This run uses the IHP SG13G2 PDK with a modified .lib file. The gates' delay, capacitance and power values were changed, so the results differ from those of the original IHP SG13G2. The other PDK files (.lef, .gds, wire RC) are unchanged.

$ cat config.mk
export PLATFORM = ihp-sg13g2
export DESIGN_NAME = byte_demux8_loader
export DESIGN_NICKNAME = d
export VERILOG_FILES = /design/src/rtl/tea_pkg.sv /design/src/rtl/byte_demux8_loader.sv
export SDC_FILE = /design/constraint.sdc
export NUM_CORES = 1
export LEC_CHECK = 0
export BUFFER_PORTS_ARGS = -buffer_cell sg13g2_buf_2
export CAP_MARGIN = 5
export CORE_UTILIZATION = 36
export DETAILED_ROUTE_END_ITERATION = 10
export LIB_FILES = /design/modified/sg13g2_stdcell_typ_1p20V_25C.lib
export MAX_ROUTING_LAYER = Metal4
export PLACE_DENSITY = 0.69
export SYNTH_ARGS = -nofsm -noshare
export SYNTH_HDL_FRONTEND = slang
export SYNTH_SLANG_ARGS = --single-unit
export TNS_END_PERCENT = 30
$ cat constraint.sdc
create_clock -name clk -period 2.44 [get_ports clk]
set_clock_uncertainty 0.1 [all_clocks]
set_input_delay 0.488 -clock clk [delete_from_list [all_inputs] [get_ports clk]]
set_output_delay 0.488 -clock clk [all_outputs]
set_load 0.02 [all_outputs]
$ cat src/rtl/tea_pkg.sv
// Shared TEA datapath types: byte slot type, slot count and loader state encoding.
package tea_pkg;

  typedef logic [7:0] byte_t;

  localparam int NSLOT = 8;
  localparam int IDX_W = 3;

  typedef enum logic {
    ST_FILL = 1'b0,
    ST_FULL = 1'b1
  } state_e;

endpackage

$ cat src/rtl/byte_demux8_loader.sv
// 1-to-8 byte distributor: steers an in-order byte stream into eight slots and
// presents the assembled 64-bit block behind a valid/ready completion handshake.
//
// Handshakes: a byte moves when in_valid_i & in_ready_o at a rising edge; a block
// moves when blk_valid_o & blk_ready_i at a rising edge. Neither valid may depend
// on its ready, and in_data_i must stay stable while in_valid_i waits.
module byte_demux8_loader
  import tea_pkg::*;
(
  input  logic       clk,
  input  logic       rst_n,
  input  logic       clr_i,
  input  byte_t      in_data_i,
  input  logic       in_valid_i,
  output logic       in_ready_o,
  output byte_t      out0_o,
  output byte_t      out1_o,
  output byte_t      out2_o,
  output byte_t      out3_o,
  output byte_t      out4_o,
  output byte_t      out5_o,
  output byte_t      out6_o,
  output byte_t      out7_o,
  output logic [2:0] sel_o,
  output logic       blk_valid_o,
  input  logic       blk_ready_i,
  output state_e     dbg_state_o
);

  localparam logic [IDX_W-1:0] SEL_LAST = IDX_W'(NSLOT - 1);

  state_e           state_q, state_d;
  logic [IDX_W-1:0] sel_q, sel_d;
  byte_t            slot_q [NSLOT];
  byte_t            slot_d [NSLOT];
  logic [NSLOT-1:0] slot_wen;
  logic             accept;

  // CLR gates IN_READY so a byte presented alongside a flush is never consumed.
  assign in_ready_o  = (state_q == ST_FILL) && !clr_i;
  assign accept      = in_valid_i && in_ready_o;
  assign blk_valid_o = (state_q == ST_FULL);
  assign sel_o       = sel_q;
  assign dbg_state_o = state_q;

  assign out0_o = slot_q[0];
  assign out1_o = slot_q[1];
  assign out2_o = slot_q[2];
  assign out3_o = slot_q[3];
  assign out4_o = slot_q[4];
  assign out5_o = slot_q[5];
  assign out6_o = slot_q[6];
  assign out7_o = slot_q[7];

  always_comb begin
    slot_wen = '0;
    if (accept) slot_wen[sel_q] = 1'b1;
  end

  always_comb begin
    state_d = state_q;
    sel_d   = sel_q;
    slot_d  = slot_q;
    if (clr_i) begin
      state_d = ST_FILL;
      sel_d   = '0;
      slot_d  = '{default: '0};
    end else begin
      case (state_q)
        ST_FILL: begin
          if (accept) begin
            sel_d = sel_q + 3'd1;
            if (sel_q == SEL_LAST) state_d = ST_FULL;
          end
          for (int i = 0; i < NSLOT; i++) begin
            if (slot_wen[i]) slot_d[i] = in_data_i;
          end
        end
        ST_FULL: begin
          if (blk_ready_i) state_d = ST_FILL;
        end
        default: state_d = ST_FILL;
      endcase
    end
  end

  always_ff @(posedge clk or negedge rst_n) begin
    if (!rst_n) begin
      state_q <= ST_FILL;
      sel_q   <= '0;
      slot_q  <= '{default: '0};
    end else begin
      state_q <= state_d;
      sel_q   <= sel_d;
      slot_q  <= slot_d;
    end
  end

endmodule

$ cat ihp-sg13g2_excerpts/config.mk
# From ihp-sg13g2/config.mk (excerpt)
# The design's config.mk overrides what is set with ?=.
export DONT_USE_CELLS += \
sg13g2_lgcp_1 \
sg13g2_sighold \
sg13g2_slgcp_1 \
sg13g2_dfrbp_2
export MIN_ROUTING_LAYER    ?= Metal2
export MAX_ROUTING_LAYER    ?= Metal5
$ cat ihp-sg13g2_excerpts/tech.lef
# From ihp-sg13g2/lef/sg13g2_tech.lef (excerpt)
LAYER Metal1
  TYPE ROUTING ;
  DIRECTION HORIZONTAL ;
  PITCH 0.42 ;
  WIDTH 0.16 ;
END Metal1
LAYER Metal2
  TYPE ROUTING ;
  DIRECTION VERTICAL ;
  PITCH 0.48 ;
  WIDTH 0.20 ;
END Metal2
LAYER Metal3
  TYPE ROUTING ;
  DIRECTION HORIZONTAL ;
  PITCH 0.42 ;
  WIDTH 0.20 ;
END Metal3
LAYER Metal4
  TYPE ROUTING ;
  DIRECTION VERTICAL ;
  PITCH 0.48 ;
  WIDTH 0.20 ;
END Metal4
LAYER Metal5
  TYPE ROUTING ;
  DIRECTION HORIZONTAL ;
  PITCH 0.42 ;
  WIDTH 0.20 ;
END Metal5
# From ihp-sg13g2/lef/sg13g2_stdcell.lef (excerpt)
SITE CoreSite
  CLASS CORE ;
  SIZE 0.48 BY 3.78 ;
END CoreSite
$ cat ihp-sg13g2_excerpts/setRC.tcl
# From ihp-sg13g2/setRC.tcl (excerpt)
# kohm/um and pF/um, for estimates until the routed wires are extracted.
set_layer_rc -layer Metal2 -resistance 2.53519E-03 -capacitance 1.69121E-04
set_layer_rc -layer Metal3 -resistance 1.54329E-03 -capacitance 1.82832E-04
set_layer_rc -layer Metal4 -resistance 6.31424E-04 -capacitance 1.66454E-04
set_layer_rc -layer Metal5 -resistance 6.84051E-04 -capacitance 8.57431E-05
set_wire_rc -signal -resistance 2.07259E-03 -capacitance 1.73072E-04
set_wire_rc -clock -resistance 2.48603E-03 -capacitance 1.44812E-04
$ cat ihp-sg13g2_excerpts/modified/cells.lib
/* modified .lib (not the original values) */
/* An excerpt, not the whole library; the values are the modified ones that the flow read. It holds,
   for a selection of cell families, the type with the most total area after synthesis (run 1). Some
   cells of the worst setup path after synthesis (run 1) are included. Some of that path's arcs have
   their delay table, with only the index points near the path's slews and loads. The other tables
   are samples, cut to their first index points. Everything else is left out. */
/* /design/modified/sg13g2_stdcell_typ_1p20V_25C.lib (modified) */
library (sg13g2_stdcell_typ_1p20V_25C) {
  delay_model : table_lookup;
  capacitive_load_unit (1,pf);
  leakage_power_unit : "1pW";
  time_unit : "1ns";
  voltage_unit : "1V";
  input_threshold_pct_fall : 50;
  input_threshold_pct_rise : 50;
  nom_voltage : 1.2;
  output_threshold_pct_fall : 50;
  output_threshold_pct_rise : 50;
  slew_lower_threshold_pct_fall : 20;
  slew_lower_threshold_pct_rise : 20;
  slew_upper_threshold_pct_fall : 80;
  slew_upper_threshold_pct_rise : 80;
  power_lut_template (POWER_7x7ds1) {
    variable_1 : input_transition_time;
    variable_2 : total_output_net_capacitance;
  }
  lu_table_template (TIMING_DELAY_7x7ds1) {
    variable_1 : input_net_transition;
    variable_2 : total_output_net_capacitance;
  }
  power_lut_template (passive_POWER_7x1ds1) {
    variable_1 : input_transition_time;
  }
  cell (sg13g2_a21oi_1) {
    area : 9.072;
    cell_leakage_power : 62.9624;
    pin (Y) {
      direction : "output";
      function : "!((A1*A2)+B1)";
      max_capacitance : 0.3;
      timing () {
        related_pin : "A1";
        timing_sense : negative_unate;
        timing_type : combinational;
        cell_rise (TIMING_DELAY_7x7ds1) {
          index_1 ("0.0186, 0.0966");
          index_2 ("0.001, 0.0234");
          values ( \
            "0.0675507, 0.257332", \
            "0.104613, 0.304073" \
          );
        }
      }
    }
    pin (A1) {
      direction : "input";
      capacitance : 0.00274267;
      rise_capacitance : 0.00271719;
      fall_capacitance : 0.00276815;
    }
    pin (A2) {
      direction : "input";
      capacitance : 0.00277504;
      rise_capacitance : 0.0028172;
      fall_capacitance : 0.00273288;
    }
    pin (B1) {
      direction : "input";
      capacitance : 0.00261924;
      rise_capacitance : 0.00268341;
      fall_capacitance : 0.00255509;
    }
  }
  cell (sg13g2_buf_1) {
    area : 7.2576;
    cell_leakage_power : 94.8726;
    pin (X) {
      direction : "output";
      function : "A";
      max_capacitance : 0.3;
      timing () {
        related_pin : "A";
        timing_sense : positive_unate;
        timing_type : combinational;
        cell_rise (TIMING_DELAY_7x7ds1) {
          index_1 ("0.0186, 0.0966, 0.174, 0.3294");
          index_2 ("0.0234, 0.039");
          values ( \
            "0.199495, 0.274881", \
            "0.258164, 0.333674", \
            "0.295448, 0.370813", \
            "0.350678, 0.425902" \
          );
        }
      }
    }
    pin (A) {
      direction : "input";
      capacitance : 0.00237656;
      rise_capacitance : 0.00240737;
      fall_capacitance : 0.00234575;
    }
  }
  cell (sg13g2_buf_2) {
    area : 9.072;
    pin (X) {
      direction : "output";
      function : "A";
      max_capacitance : 0.6;
      timing () {
        related_pin : "A";
        timing_sense : positive_unate;
        timing_type : combinational;
        cell_rise (TIMING_DELAY_7x7ds1) {
          index_1 ("0.0186, 0.0966");
          index_2 ("0.001, 0.0468, 0.078");
          values ( \
            "0.0969982, 0.218329, 0.294043", \
            "0.16177, 0.284971, 0.360601" \
          );
        }
      }
    }
    pin (A) {
      direction : "input";
      capacitance : 0.00275022;
      rise_capacitance : 0.00279615;
      fall_capacitance : 0.0027043;
    }
  }
  cell (sg13g2_buf_4) {
    area : 14.5152;
    pin (X) {
      direction : "output";
      function : "A";
      max_capacitance : 1.2;
      timing () {
        related_pin : "A";
        timing_sense : positive_unate;
        timing_type : combinational;
        cell_rise (TIMING_DELAY_7x7ds1) {
          index_1 ("0.0186, 0.0966, 0.174");
          index_2 ("0.001, 0.0936, 0.156");
          values ( \
            "0.122592, 0.253397, 0.329555", \
            "0.194732, 0.327582, 0.403344", \
            "0.245779, 0.382908, 0.458377" \
          );
        }
      }
    }
    pin (A) {
      direction : "input";
      capacitance : 0.00388726;
      rise_capacitance : 0.00405216;
      fall_capacitance : 0.00372237;
    }
  }
  cell (sg13g2_dfrbpq_1) {
    area : 48.9888;
    cell_leakage_power : 352.256;
    pin (Q) {
      direction : "output";
      function : "IQ";
      max_capacitance : 0.3;
      timing () {
        related_pin : "CLK";
        timing_sense : non_unate;
        timing_type : rising_edge;
        cell_rise (TIMING_DELAY_7x7ds1) {
          index_1 ("0.0186, 0.0966, 0.174");
          index_2 ("0.001, 0.0234, 0.039");
          values ( \
            "0.229779, 0.325687, 0.389362", \
            "0.285008, 0.381762, 0.445607", \
            "0.322741, 0.419318, 0.483146" \
          );
        }
      }
    }
    pin (CLK) {
      direction : "input";
      capacitance : 0.00307434;
      rise_capacitance : 0.00329598;
      fall_capacitance : 0.00281577;
      internal_power () {
        rise_power (passive_POWER_7x1ds1) {
          index_1 ("0.0186, 0.0966");
          values ( \
            "0.00729089, 0.00703593" \
          );
        }
      }
    }
    pin (D) {
      direction : "input";
      capacitance : 0.00157578;
      rise_capacitance : 0.00156458;
      fall_capacitance : 0.00158699;
    }
    pin (RESET_B) {
      direction : "input";
      capacitance : 0.00564619;
      rise_capacitance : 0.00565721;
      fall_capacitance : 0.005637;
    }
    ff (IQ,IQN) {
      clear : "RESET_B'";
      clocked_on : "CLK";
      next_state : "D";
    }
  }
  cell (sg13g2_inv_1) {
    area : 5.4432;
    cell_leakage_power : 37.1719;
    pin (Y) {
      direction : "output";
      function : "!(A)";
      max_capacitance : 0.3;
      timing () {
        related_pin : "A";
        timing_sense : negative_unate;
        timing_type : combinational;
        cell_rise (TIMING_DELAY_7x7ds1) {
          index_1 ("0.0186, 0.0966");
          index_2 ("0.001, 0.0234, 0.039");
          values ( \
            "0.027968, 0.11546, 0.174266", \
            "0.0541734, 0.173235, 0.234385" \
          );
        }
      }
    }
    pin (A) {
      direction : "input";
      capacitance : 0.00289612;
      rise_capacitance : 0.00294839;
      fall_capacitance : 0.00284387;
    }
  }
  cell (sg13g2_mux2_1) {
    area : 18.144;
    cell_leakage_power : 115.779;
    pin (X) {
      direction : "output";
      function : "(!S*A0)+(S*A1)";
      max_capacitance : 0.3;
      timing () {
        related_pin : "A0";
        timing_sense : positive_unate;
        timing_type : combinational;
        cell_rise (TIMING_DELAY_7x7ds1) {
          index_1 ("0.0186, 0.0966, 0.174");
          index_2 ("0.001, 0.0234, 0.039");
          values ( \
            "0.101869, 0.192928, 0.250164", \
            "0.147661, 0.239148, 0.296509", \
            "0.178822, 0.271461, 0.329006" \
          );
        }
      }
      internal_power () {
        related_pin : "S";
        rise_power (POWER_7x7ds1) {
          index_1 ("0.0186, 0.0966, 0.174");
          index_2 ("0.001, 0.0234, 0.039");
          values ( \
            "0.00608144, 0.00633644, 0.00635486", \
            "0.00602024, 0.00626231, 0.00630144", \
            "0.00599933, 0.00619397, 0.00623524" \
          );
        }
      }
    }
    pin (A0) {
      direction : "input";
      capacitance : 0.00261372;
      rise_capacitance : 0.00265363;
      fall_capacitance : 0.0025738;
    }
    pin (A1) {
      direction : "input";
      capacitance : 0.00271153;
      rise_capacitance : 0.00275129;
      fall_capacitance : 0.00267178;
    }
    pin (S) {
      direction : "input";
      capacitance : 0.00474729;
      rise_capacitance : 0.00479079;
      fall_capacitance : 0.00470379;
    }
  }
  cell (sg13g2_nand2b_1) {
    area : 9.072;
    cell_leakage_power : 115.756;
    pin (Y) {
      direction : "output";
      function : "!(!A_N*B)";
      max_capacitance : 0.3;
      timing () {
        related_pin : "A_N";
        timing_sense : positive_unate;
        timing_type : combinational;
        cell_rise (TIMING_DELAY_7x7ds1) {
          index_1 ("0.0186, 0.0966, 0.174");
          index_2 ("0.001, 0.0234");
          values ( \
            "0.0614661, 0.138724", \
            "0.10082, 0.178752", \
            "0.12564, 0.204285" \
          );
        }
      }
    }
    pin (A_N) {
      direction : "input";
      capacitance : 0.00251124;
      rise_capacitance : 0.00254475;
      fall_capacitance : 0.00247773;
    }
    pin (B) {
      direction : "input";
      capacitance : 0.00338841;
      rise_capacitance : 0.00352096;
      fall_capacitance : 0.00325588;
    }
  }
  cell (sg13g2_nor2_1) {
    area : 7.2576;
    pin (Y) {
      direction : "output";
      function : "!(A+B)";
      max_capacitance : 0.3;
      timing () {
        related_pin : "A";
        timing_sense : negative_unate;
        timing_type : combinational;
        cell_fall (TIMING_DELAY_7x7ds1) {
          index_1 ("0.174, 0.3294");
          index_2 ("0.001, 0.0234, 0.039");
          values ( \
            "0.0924529, 0.220517, 0.280851", \
            "0.1205, 0.294749, 0.371579" \
          );
        }
      }
    }
    pin (A) {
      direction : "input";
      capacitance : 0.00297987;
      rise_capacitance : 0.00295194;
      fall_capacitance : 0.0030078;
    }
    pin (B) {
      direction : "input";
      capacitance : 0.00286068;
      rise_capacitance : 0.00293291;
      fall_capacitance : 0.00278843;
    }
  }
  cell (sg13g2_nor2b_1) {
    area : 9.072;
    cell_leakage_power : 93.7858;
    pin (Y) {
      direction : "output";
      function : "!(A+!B_N)";
      max_capacitance : 0.3;
      internal_power () {
        related_pin : "B_N";
        rise_power (POWER_7x7ds1) {
          index_1 ("0.0186, 0.0966");
          index_2 ("0.001, 0.0234, 0.039");
          values ( \
            "0.00305609, 0.00317324, 0.00316487", \
            "0.0029863, 0.00313626, 0.00320188" \
          );
        }
      }
    }
    pin (A) {
      direction : "input";
      capacitance : 0.00286501;
      rise_capacitance : 0.00293743;
      fall_capacitance : 0.00279259;
    }
    pin (B_N) {
      direction : "input";
      capacitance : 0.00222061;
      rise_capacitance : 0.00225021;
      fall_capacitance : 0.00219103;
    }
  }
  cell (sg13g2_o21ai_1) {
    area : 9.072;
    cell_leakage_power : 69.652;
    pin (Y) {
      direction : "output";
      function : "!((A1+A2)*B1)";
      max_capacitance : 0.3;
      timing () {
        related_pin : "A1";
        timing_sense : negative_unate;
        timing_type : combinational;
        cell_rise (TIMING_DELAY_7x7ds1) {
          index_1 ("0.0186, 0.0966, 0.174");
          index_2 ("0.001, 0.0234");
          values ( \
            "0.0675099, 0.225863", \
            "0.0963018, 0.258592", \
            "0.115023, 0.286603" \
          );
        }
      }
    }
    pin (A1) {
      direction : "input";
      capacitance : 0.0030344;
      rise_capacitance : 0.00311776;
      fall_capacitance : 0.00295103;
    }
    pin (A2) {
      direction : "input";
      capacitance : 0.00300654;
      rise_capacitance : 0.00317479;
      fall_capacitance : 0.00283829;
    }
    pin (B1) {
      direction : "input";
      capacitance : 0.00288867;
      rise_capacitance : 0.00296966;
      fall_capacitance : 0.00280768;
    }
  }
  cell (sg13g2_or4_2) {
    area : 16.3296;
    cell_leakage_power : 86.7434;
    pin (X) {
      direction : "output";
      function : "(A+B+C+D)";
      max_capacitance : 0.6;
      timing () {
        related_pin : "A";
        timing_sense : positive_unate;
        timing_type : combinational;
        cell_rise (TIMING_DELAY_7x7ds1) {
          index_1 ("0.0186, 0.0966");
          index_2 ("0.001, 0.0468, 0.078");
          values ( \
            "0.0792692, 0.156404, 0.201647", \
            "0.125561, 0.20295, 0.248156" \
          );
        }
      }
    }
    pin (A) {
      direction : "input";
      capacitance : 0.00223409;
      rise_capacitance : 0.00224338;
      fall_capacitance : 0.00222479;
    }
    pin (B) {
      direction : "input";
      capacitance : 0.00217076;
      rise_capacitance : 0.0021987;
      fall_capacitance : 0.00214283;
    }
    pin (C) {
      direction : "input";
      capacitance : 0.00214324;
      rise_capacitance : 0.00218563;
      fall_capacitance : 0.00210086;
    }
    pin (D) {
      direction : "input";
      capacitance : 0.00206891;
      rise_capacitance : 0.00216038;
      fall_capacitance : 0.00197746;
    }
  }
  cell (sg13g2_xnor2_1) {
    area : 14.5152;
    cell_leakage_power : 111.017;
    pin (Y) {
      direction : "output";
      function : "!(A^B)";
      max_capacitance : 0.3;
      timing () {
        related_pin : "A";
        timing_sense : non_unate;
        timing_type : combinational;
        cell_rise (TIMING_DELAY_7x7ds1) {
          index_1 ("0.0186, 0.0966, 0.174");
          index_2 ("0.001, 0.0234");
          values ( \
            "0.101177, 0.346732", \
            "0.152404, 0.406564", \
            "0.184228, 0.458243" \
          );
        }
      }
    }
    pin (A) {
      direction : "input";
      capacitance : 0.00550935;
      rise_capacitance : 0.00554188;
      fall_capacitance : 0.00547683;
    }
    pin (B) {
      direction : "input";
      capacitance : 0.00498654;
      rise_capacitance : 0.00500742;
      fall_capacitance : 0.00496567;
    }
  }
}
Results with the modified .lib:
---- Use of the excerpt's cells after synthesis (run 1) ----
cells by type
  cell type        count  area (um^2)
  dfrbpq_1         68     3331.2
  mux2_1           64     1161.2
  nor2b_1          74     671.3
  buf_1            7      50.8
  buf_4            2      29.0
  buf_2            3      27.2
  nand2b_1         3      27.2
  o21ai_1          3      27.2
  or4_2            1      16.3
  nor2_1           2      14.5
  xnor2_1          1      14.5
  inv_1            2      10.9
  a21oi_1          1      9.1
  other types (7)  12     181.4
  all cells        243    5572.0

---- Cell delays on the worst setup path before layout (run 1) ----
OpenSTA, ideal clock, no wires.
launch
  kind .................................... in2out
  arrival at the input port ............... 0.4880 ns
arcs
  cell type  pins    edge in and out  input slew (ns)  load capacitance (pF)  arc delay (ns)  arrival at the output (ns)
  buf_4      A to X  rise to rise     0.0000           0.0253                 0.1396          0.6276
  buf_2      A to X  rise to rise     0.0719           0.0286                 0.2151          0.8427
  buf_1      A to X  rise to rise     0.1207           0.0292                 0.2976          1.1403
  nor2_1     A to Y  rise to fall     0.2203           0.0200                 0.2211          1.3614
at the end point
  arrival time ............................ 1.3614 ns
  data required time ...................... 1.8520 ns
  path slack .............................. 0.4906 ns

Results with the modified .lib:
==> out/summary.md, run 1 <==
The checks that failed: max-fanout violations. The count of state elements after synthesis was 68; the total wire length after detailed routing was 11700 µm. After the first detailed-routing iteration, the DRC count stood at 111. The destination of the worst hold path was out0_o[5]. The transition time of the tightest slew-check pin was 508 ps; the synthesis warning total was 1. The synthesized netlist occupies a cell area of 5570 µm².

After detailed routing, the number of vias per cell comes to 5.54. After detailed placement, the design holds a cell count of 341. The cell count after synthesis is 243, and the highest achievable clock rate is 466 MHz. The run finished, with violations left. After clock tree synthesis, the clock-pin slew on the worst setup and hold paths is 70 ps. The clock reaches the later pin of the worst-skew pair after 640 ps. The DRC violation count after routing came out at 0. TritonCTS built the clock tree. The share of the Yosys chip area taken by registers is 59.8%.

The slowest stage of the critical path belongs to the cell sg13g2_buf_1. For this design, the sink count on the clock tree is 68. The family with the most delay on the worst path is buffers and inverters. CTS placed an instance of sg13g2_buf_4 at the clock tree root. Gates resized during post-CTS repair numbered 0. Setup total negative slack on the finished layout was measured at 0 ps.

The largest net degree at the start of global routing came out at 17. The H-tree was split into 4 levels. The tool flagged a number of max-cap violations equal to 0. The core region is 15000 µm². Data on the critical path is required at its endpoint by 1850 ps.

No sink is reached through more buffers than the 2 on the longest clock path. The area growth from synthesis to layout is 24.4%. The critical path is of the reg -> out type. The die width came out at 159 µm. The worst-case reg-to-reg path depth was 4.

In this run, post-CTS hold repair placed 0 buffers. The HPWL after detailed placement came out at 8770 µm. Hold is met by 146 ps. Clock tree synthesis inserted a total of 17 buffers. The number of buffers and inverters on the critical path is 2. The initial utilization of the core area, before any placement, comes to 37.2%. Biggest area consumer among synthesized cells: sg13g2_dfrbpq_1. Of the post-synthesis cell area, the dominant cell type holds 59.8%. In this run the mean area of a mapped cell was 22.9 µm².

The post-detailed-route wirelength per cell is 31.7 µm, and the length of the first detailed-routing pass in iterations is 4. After the last flow step, the layout net total stands at 373. The signal on the critical path passes through buf_1, buf_2.

Initial antenna violation count: 0. At the worst endpoint, the arrival time is 1560 ps. STA classifies the critical path endpoint as an output pin. The worst hold path belongs to the class in -> reg. The congestion estimate from routability-driven global placement came to 0.652. Worst slew slack as a fraction of its limit: 79.7%. By area the synthesized netlist is led by sg13g2_dfrbpq_1 (60%), sg13g2_mux2_1 (21%), sg13g2_nor2b_1 (12%).

The maximum cell stage delay along the critical path was 310 ps. In the global route stage, Metal3 resource usage came out at 11.2%. Of the available clock period, the critical path in the final layout requires 87.9%. After floorplanning, the core was divided into 32 placement rows. Counting I/O delays and the setup requirement, the final critical path takes 2150 ps. The netlist uses 20 different library cells.

In this run the tool buffered the top-level ports with 82 buffer cells. The first-pass GRT wire length was 17500 µm; the number of well taps was 0. The tools report the startpoint of the most critical hold path as in_data_i[5].

The overflow left after global routing is 0, and the cell count of the worst hold path is 2. In this run the static leakage power is 343 nW. The number of max-fanout violations in the final report was 1; the total placed instance area was 6470 µm².

Dividing total power by cell area gives a power density of 272 nW/µm². The tools report the max-slew violation count as 0. The run gives 370 as the filler-free cell count of the finished design.

The logs give 590 ps for the worst reg-to-reg setup slack and 2392 for the via count of the first global-routing pass. The share of final-layout standard cells stronger than drive strength 1 is 32.2%. The die is 159 µm tall. For the number of routed nets with antenna violations, the log shows 0. The count of inserted antenna diode cells is 0, and the net count of the mapped netlist is 256. In this run the worst path has a maximum fanout of 7. STA classifies the critical path startpoint as a flip-flop. Global-route Metal2 utilization: 14.6%.

The final-report hold violation count was 0. For the area of the die, the log shows 25400 µm². The run gives 0 as the setup violation total in the final timing report.

The run gives 8.87% as the total routing usage reported by global routing. Among all flip-flop cells after synthesis, the most frequent one is sg13g2_dfrbpq_1. Once the clock tree was built, the setup fixing pass inserted 0 buffers.

In the layout the commonest cells are sg13g2_buf_2 (89), sg13g2_nor2b_1 (74), sg13g2_dfrbpq_1 (68). The most common library cell in the layout ignoring fill and taps is sg13g2_buf_2. Area of all placed cells without fillers: 6930 µm².

83 I/O pins were placed. Setup repair after global routing left no endpoint under its margin. The terminus of the critical flop-to-flop path was out3_o[7]. The launch point of the worst reg-to-reg path is blk_valid_o.

Global routing used 0% of the available Metal4 tracks. IR analysis of the VDD net gives a maximum drop of 0.00293 V. Most heavily used metal layer in global routing: Metal2. Across all layers, the routed design uses 2048 vias.
-- area by class of cell --
type | instances | area [µm²]
Inverter | 2 | 10.9
Clock buffer | 17 | 392
Clock inverter | 12 | 65.3
Timing Repair Buffer | 110 | 1010
Multi-Input combinational cell | 161 | 2120
Sequential cell | 68 | 3330
Fill cell | 883 | 8050
-- registers in the layout, indices dropped and copies added (netlist names) --
register,cells
blk_valid_o,1
sel_o,3
out2_o,8
out5_o,8
out7_o,8
out6_o,8
out3_o,8
out1_o,8
out0_o,8
out4_o,8
-- worst max-delay path by stage --
stage,from,endpoint,slack [ps],depth (start not counted)
finish,sel_o[1],sel_o[1],290,2
detailed placement,clr_i,out5_o[3],340,4
CTS,sel_o[1],sel_o[1],270,2
floorplan,clr_i,in_ready_o,490,4
global placement,in_valid_i,out6_o[6],410,5
global route,sel_o[1],sel_o[1],170,2
-- worst reg2reg max path, stage by stage (launching register included) --
cell and delay, ps:
sg13g2_dfrbpq_1 340, sg13g2_nand3b_1 380, sg13g2_nor3_2 340, sg13g2_buf_8 280, sg13g2_mux2_1 230
-- where the power goes --
group / internal, W / switching, W
clock: 0.000414 / 0.000333
combinational: 0.0000429 / 0.0000814
sequential: 0.00100 / 0.00000930
total: 0.00146 / 0.000424
-- metrics by stage --
step	power, W	setup WS [ps]	utilization (%)
after floorplan	0.00109	491	-
after global placement	0.00116	407	43.2
after detailed placement	0.00116	343	43.2
after global routing	0.00196	171	46.3
after CTS	0.00190	274	46.3
final	0.00188	294	46.3
-- kinds of logic (layout without fill, tap and decap cells) --
group | after synthesis | count (layout) | share of synthesized area (%)
multiplexers | 64 | 64 | 20.8
AO/OA/AOI/OAI | 4 | 4 | 0.651
flip-flops | 68 | 68 | 59.8
buffers and inverters | 14 | 141 | 2.12
AND/OR/NAND/NOR | 92 | 92 | 16.3
XOR/XNOR | 1 | 1 | 0.261
-- per-layer routing --
layer   vias to the layer above  wire, µm
Metal5                        -         0
Metal4                        0        10
Metal3                        2      5700
Metal2                      926      6030
Metal1                     1120         -
-- cell usage after synthesis (2+ instances only) --
cell / count
sg13g2_nor4_2: 2
sg13g2_nand2b_1: 3
sg13g2_nor2_1: 2
sg13g2_nor3_2: 3
sg13g2_buf_1: 7
sg13g2_dfrbpq_1: 68
sg13g2_o21ai_1: 3
sg13g2_mux2_1: 64
sg13g2_buf_4: 2
sg13g2_nor2b_1: 74
sg13g2_inv_1: 2
sg13g2_nand3b_1: 2
sg13g2_nor2_2: 2
sg13g2_buf_2: 3
(Power assumes the default switching activity.)
==> run 2, diff against run 1 <==
--- a/config.mk
+++ b/config.mk
@@ -7,11 +7,14 @@
 export LEC_CHECK = 0
 export BUFFER_PORTS_ARGS = -buffer_cell sg13g2_buf_2
 export CAP_MARGIN = 5
+export CELL_PAD_IN_SITES_DETAIL_PLACEMENT = 2
+export CELL_PAD_IN_SITES_GLOBAL_PLACEMENT = 2
+export CORE_MARGIN = 24
 export CORE_UTILIZATION = 36
 export DETAILED_ROUTE_END_ITERATION = 10
 export LIB_FILES = /design/modified/sg13g2_stdcell_typ_1p20V_25C.lib
 export MAX_ROUTING_LAYER = Metal4
-export PLACE_DENSITY = 0.69
+export PLACE_DENSITY = 0.9
 export SYNTH_ARGS = -nofsm -noshare
 export SYNTH_HDL_FRONTEND = slang
 export SYNTH_SLANG_ARGS = --single-unit
Results with the modified .lib:
==> out/summary.md, run 2 (synthesis results as in run 1) <==
The biggest fanout along the worst timing path works out to 8 (+1). The final setup TNS was 0 ps (unchanged). The number of hold buffers added after cts was 0 (unchanged); the final-layout worst hold slack was 117 ps (-29.3 ps). The transition time of the tightest slew-check pin is 558 ps (+49.5 ps). Count of nets after finishing: 375 (+0.54%). The data required time of the worst path was 2810 ps (+960 ps).

The count of inserted antenna diode cells was 0 (unchanged); the area of all placed cells without fillers was 6950 µm² (+0.26%). The checks that failed: max-fanout violations. Length of the first detailed-routing pass in iterations: 4 (unchanged).

The die width is 172 µm (+8.2%). Final critical path time including I/O delays and setup: 2060 ps (-85.1 ps). The library cells used most frequently in the layout, excluding fill and tap cells, are sg13g2_buf_2 (91), sg13g2_nor2b_1 (74), sg13g2_dfrbpq_1 (68). The tools report the total number of vias as 2155 (+5.2%).

The logs give 77.8% (-2.0 points) for the worst slew slack as a fraction of its limit and 4 (unchanged) for the number of levels the H-tree was split into. The share of final-layout standard cells stronger than drive strength 1 is 32.5% (+0.36 points). The tools report the setup violation total in the final timing report as 0 (unchanged).

The worst hold path belongs to the class in -> reg. The max-capacitance violation count is 0 (unchanged). The largest net degree at the start of global routing is 17 (unchanged). The total routing usage reported by global routing was 8.94% (+0.078 points); the number of max-fanout violations in the final report was 1 (unchanged). The final-report hold violation count is 0 (unchanged), and the total placed instance area is 6490 µm² (+0.28%).

The run finished, with violations left. The tree is rooted in a sg13g2_buf_4. The Metal3 routed wirelength is 5770 µm (+1.3%). For the area inside the core boundary, the log shows 15000 µm² (+0.39%).

The run gives 0.00388 V (+32%) as the worst vdd rail ir drop. The run gives 13500 µm (+15%) as the total wire length after detailed routing. The tools report the category of the worst setup path launch point as a flip-flop. The CTS clock-pin slew for the worst setup and hold paths is 70 ps (about the same), and the first-pass GRT wire length is 20200 µm (+16%). The number of DRC markers after the initial detailed-route iteration was 88 (-21%). The tools report the final weighted congestion of routability-driven global placement as 0.637 (-2.3%). The number of buffers on the longest clock path was 2 (unchanged). The tools report the number of clock sinks seen by CTS as 68 (unchanged). For the clock insertion delay at the later pin of the skew report, the log shows 640 ps (about the same).

The count of instances resized after the clock tree is built was 0 (unchanged). Kind of critical path: reg -> reg. The data arrival time at the worst-slack endpoint is 2430 ps (+870 ps), and the via count of the first global-routing pass is 2508 (+4.8%). Max-slew violation count: 0 (unchanged). The power per standard cell area was 272 nW/µm² (about the same); the I/O pin count was 83 (unchanged). Setup repair after global routing left no endpoint under its margin. The tools report the overflow left after global routing as 0 (unchanged). The post-detailed-route wirelength per cell came out at 36.4 µm (+15%). The tools report the site row count as 32 (unchanged). For the post-CTS setup-driven buffer insertion count, the log shows 0 (unchanged). The logs give 0 (unchanged) for the number of routed nets with antenna violations and 485 MHz (+4.1%) for the highest achievable clock rate.

The area of the die was 29700 µm² (+17%); the share of the clock period used by the worst path was 84.5% (-3.5 points). The HPWL after detailed placement was 10300 µm (+18%); the reported leakage power was 341 nW (-0.53%). TritonCTS built the clock tree. The count of input and output buffers is 82 (unchanged). The total routed wire length on the Metal2 layer was 7730 µm (+28%); the DRC violation count after routing was 0 (unchanged).

The chip height was 172 µm (+8.2%). The number of clock buffers inserted by TritonCTS is 17 (unchanged), and the via density per instance is 5.79 (+4.7%). The synthesis-to-layout area growth was 24.7%. The run gives 34 µm (+240%) as the Metal4 layer wire length in the routed design. The library cell used most frequently in the layout, excluding fill and tap cells, is sg13g2_buf_2.

The kind of capture point of the worst setup path was a flip-flop. The tools report the number of well taps as 0 (unchanged). The initial core utilization was 37.1% (-0.14 points); the initial antenna violation count was 0 (unchanged).
==> run 2: cell count changes in the layout (fill, tap and decap cells not counted) <==
cell / change
sg13g2_buf_2: +2
==> run 2: worst paths after layout <==
check | cells past startpoint | slack [ps] | start | endpoint
worst max-delay path | 4 | 380 | sel_o[1] | out3_o[2]
worst min-delay path | 4 | 120 | blk_ready_i | blk_valid_o
worst max register to register | 4 | 380 | sel_o[1] | out3_o[2]
worst min register to register | 2 | 480 | out5_o[3] | out5_o[3]
max in group asynchronous | 3 | 1260 | rst_n | out1_o[1]
min in group asynchronous | 1 | 220 | rst_n | out3_o[5]
==> run 2: critical path: stages (launching register included) <==
cell and delay, ps:
sg13g2_dfrbpq_1 460, sg13g2_nand3b_1 470, sg13g2_nor3_2 350, sg13g2_buf_8 280
sg13g2_mux2_1 230
==> run 2: layout make-up <==
class / count / area, µm²
Timing Repair Buffer: 112 / 1030
Fill cell: 919 / 8090
Sequential cell: 68 / 3330
Inverter: 2 / 10.9
Multi-Input combinational cell: 161 / 2120
Clock inverter: 12 / 65.3
Clock buffer: 17 / 392
==> run 2: power by group <==
| group | total (W) | switching, W | internal, W |
|---|---|---|---|
| logic | 0.000125 | 0.0000822 | 0.0000431 |
| clock network | 0.000749 | 0.000335 | 0.000414 |
| registers | 0.00102 | 0.0000120 | 0.00100 |
| total | 0.00189 | 0.000429 | 0.00146 |
==> run 2: per-stage QoR <==
step | util [%] | instances | power [W] | setup WS, ps
floorplan | - | 243 | 0.00109 | 491
detailed placement | 43.2 | 343 | 0.00116 | 240
CTS | 46.2 | 372 | 0.00191 | 425
global placement | 43.2 | 343 | 0.00116 | 351
global route | 46.2 | 372 | 0.00198 | 267
finish | 46.2 | 372 | 0.00189 | 379
==> run 2: per-layer routing <==
layer	vias up	part of all wire [%]	track usage, %
Metal1	1124	-	-
Metal2	1025	57	16.7
Metal3	6	43	9.84
Metal4	0	0.25	0
Metal5	-	0	-
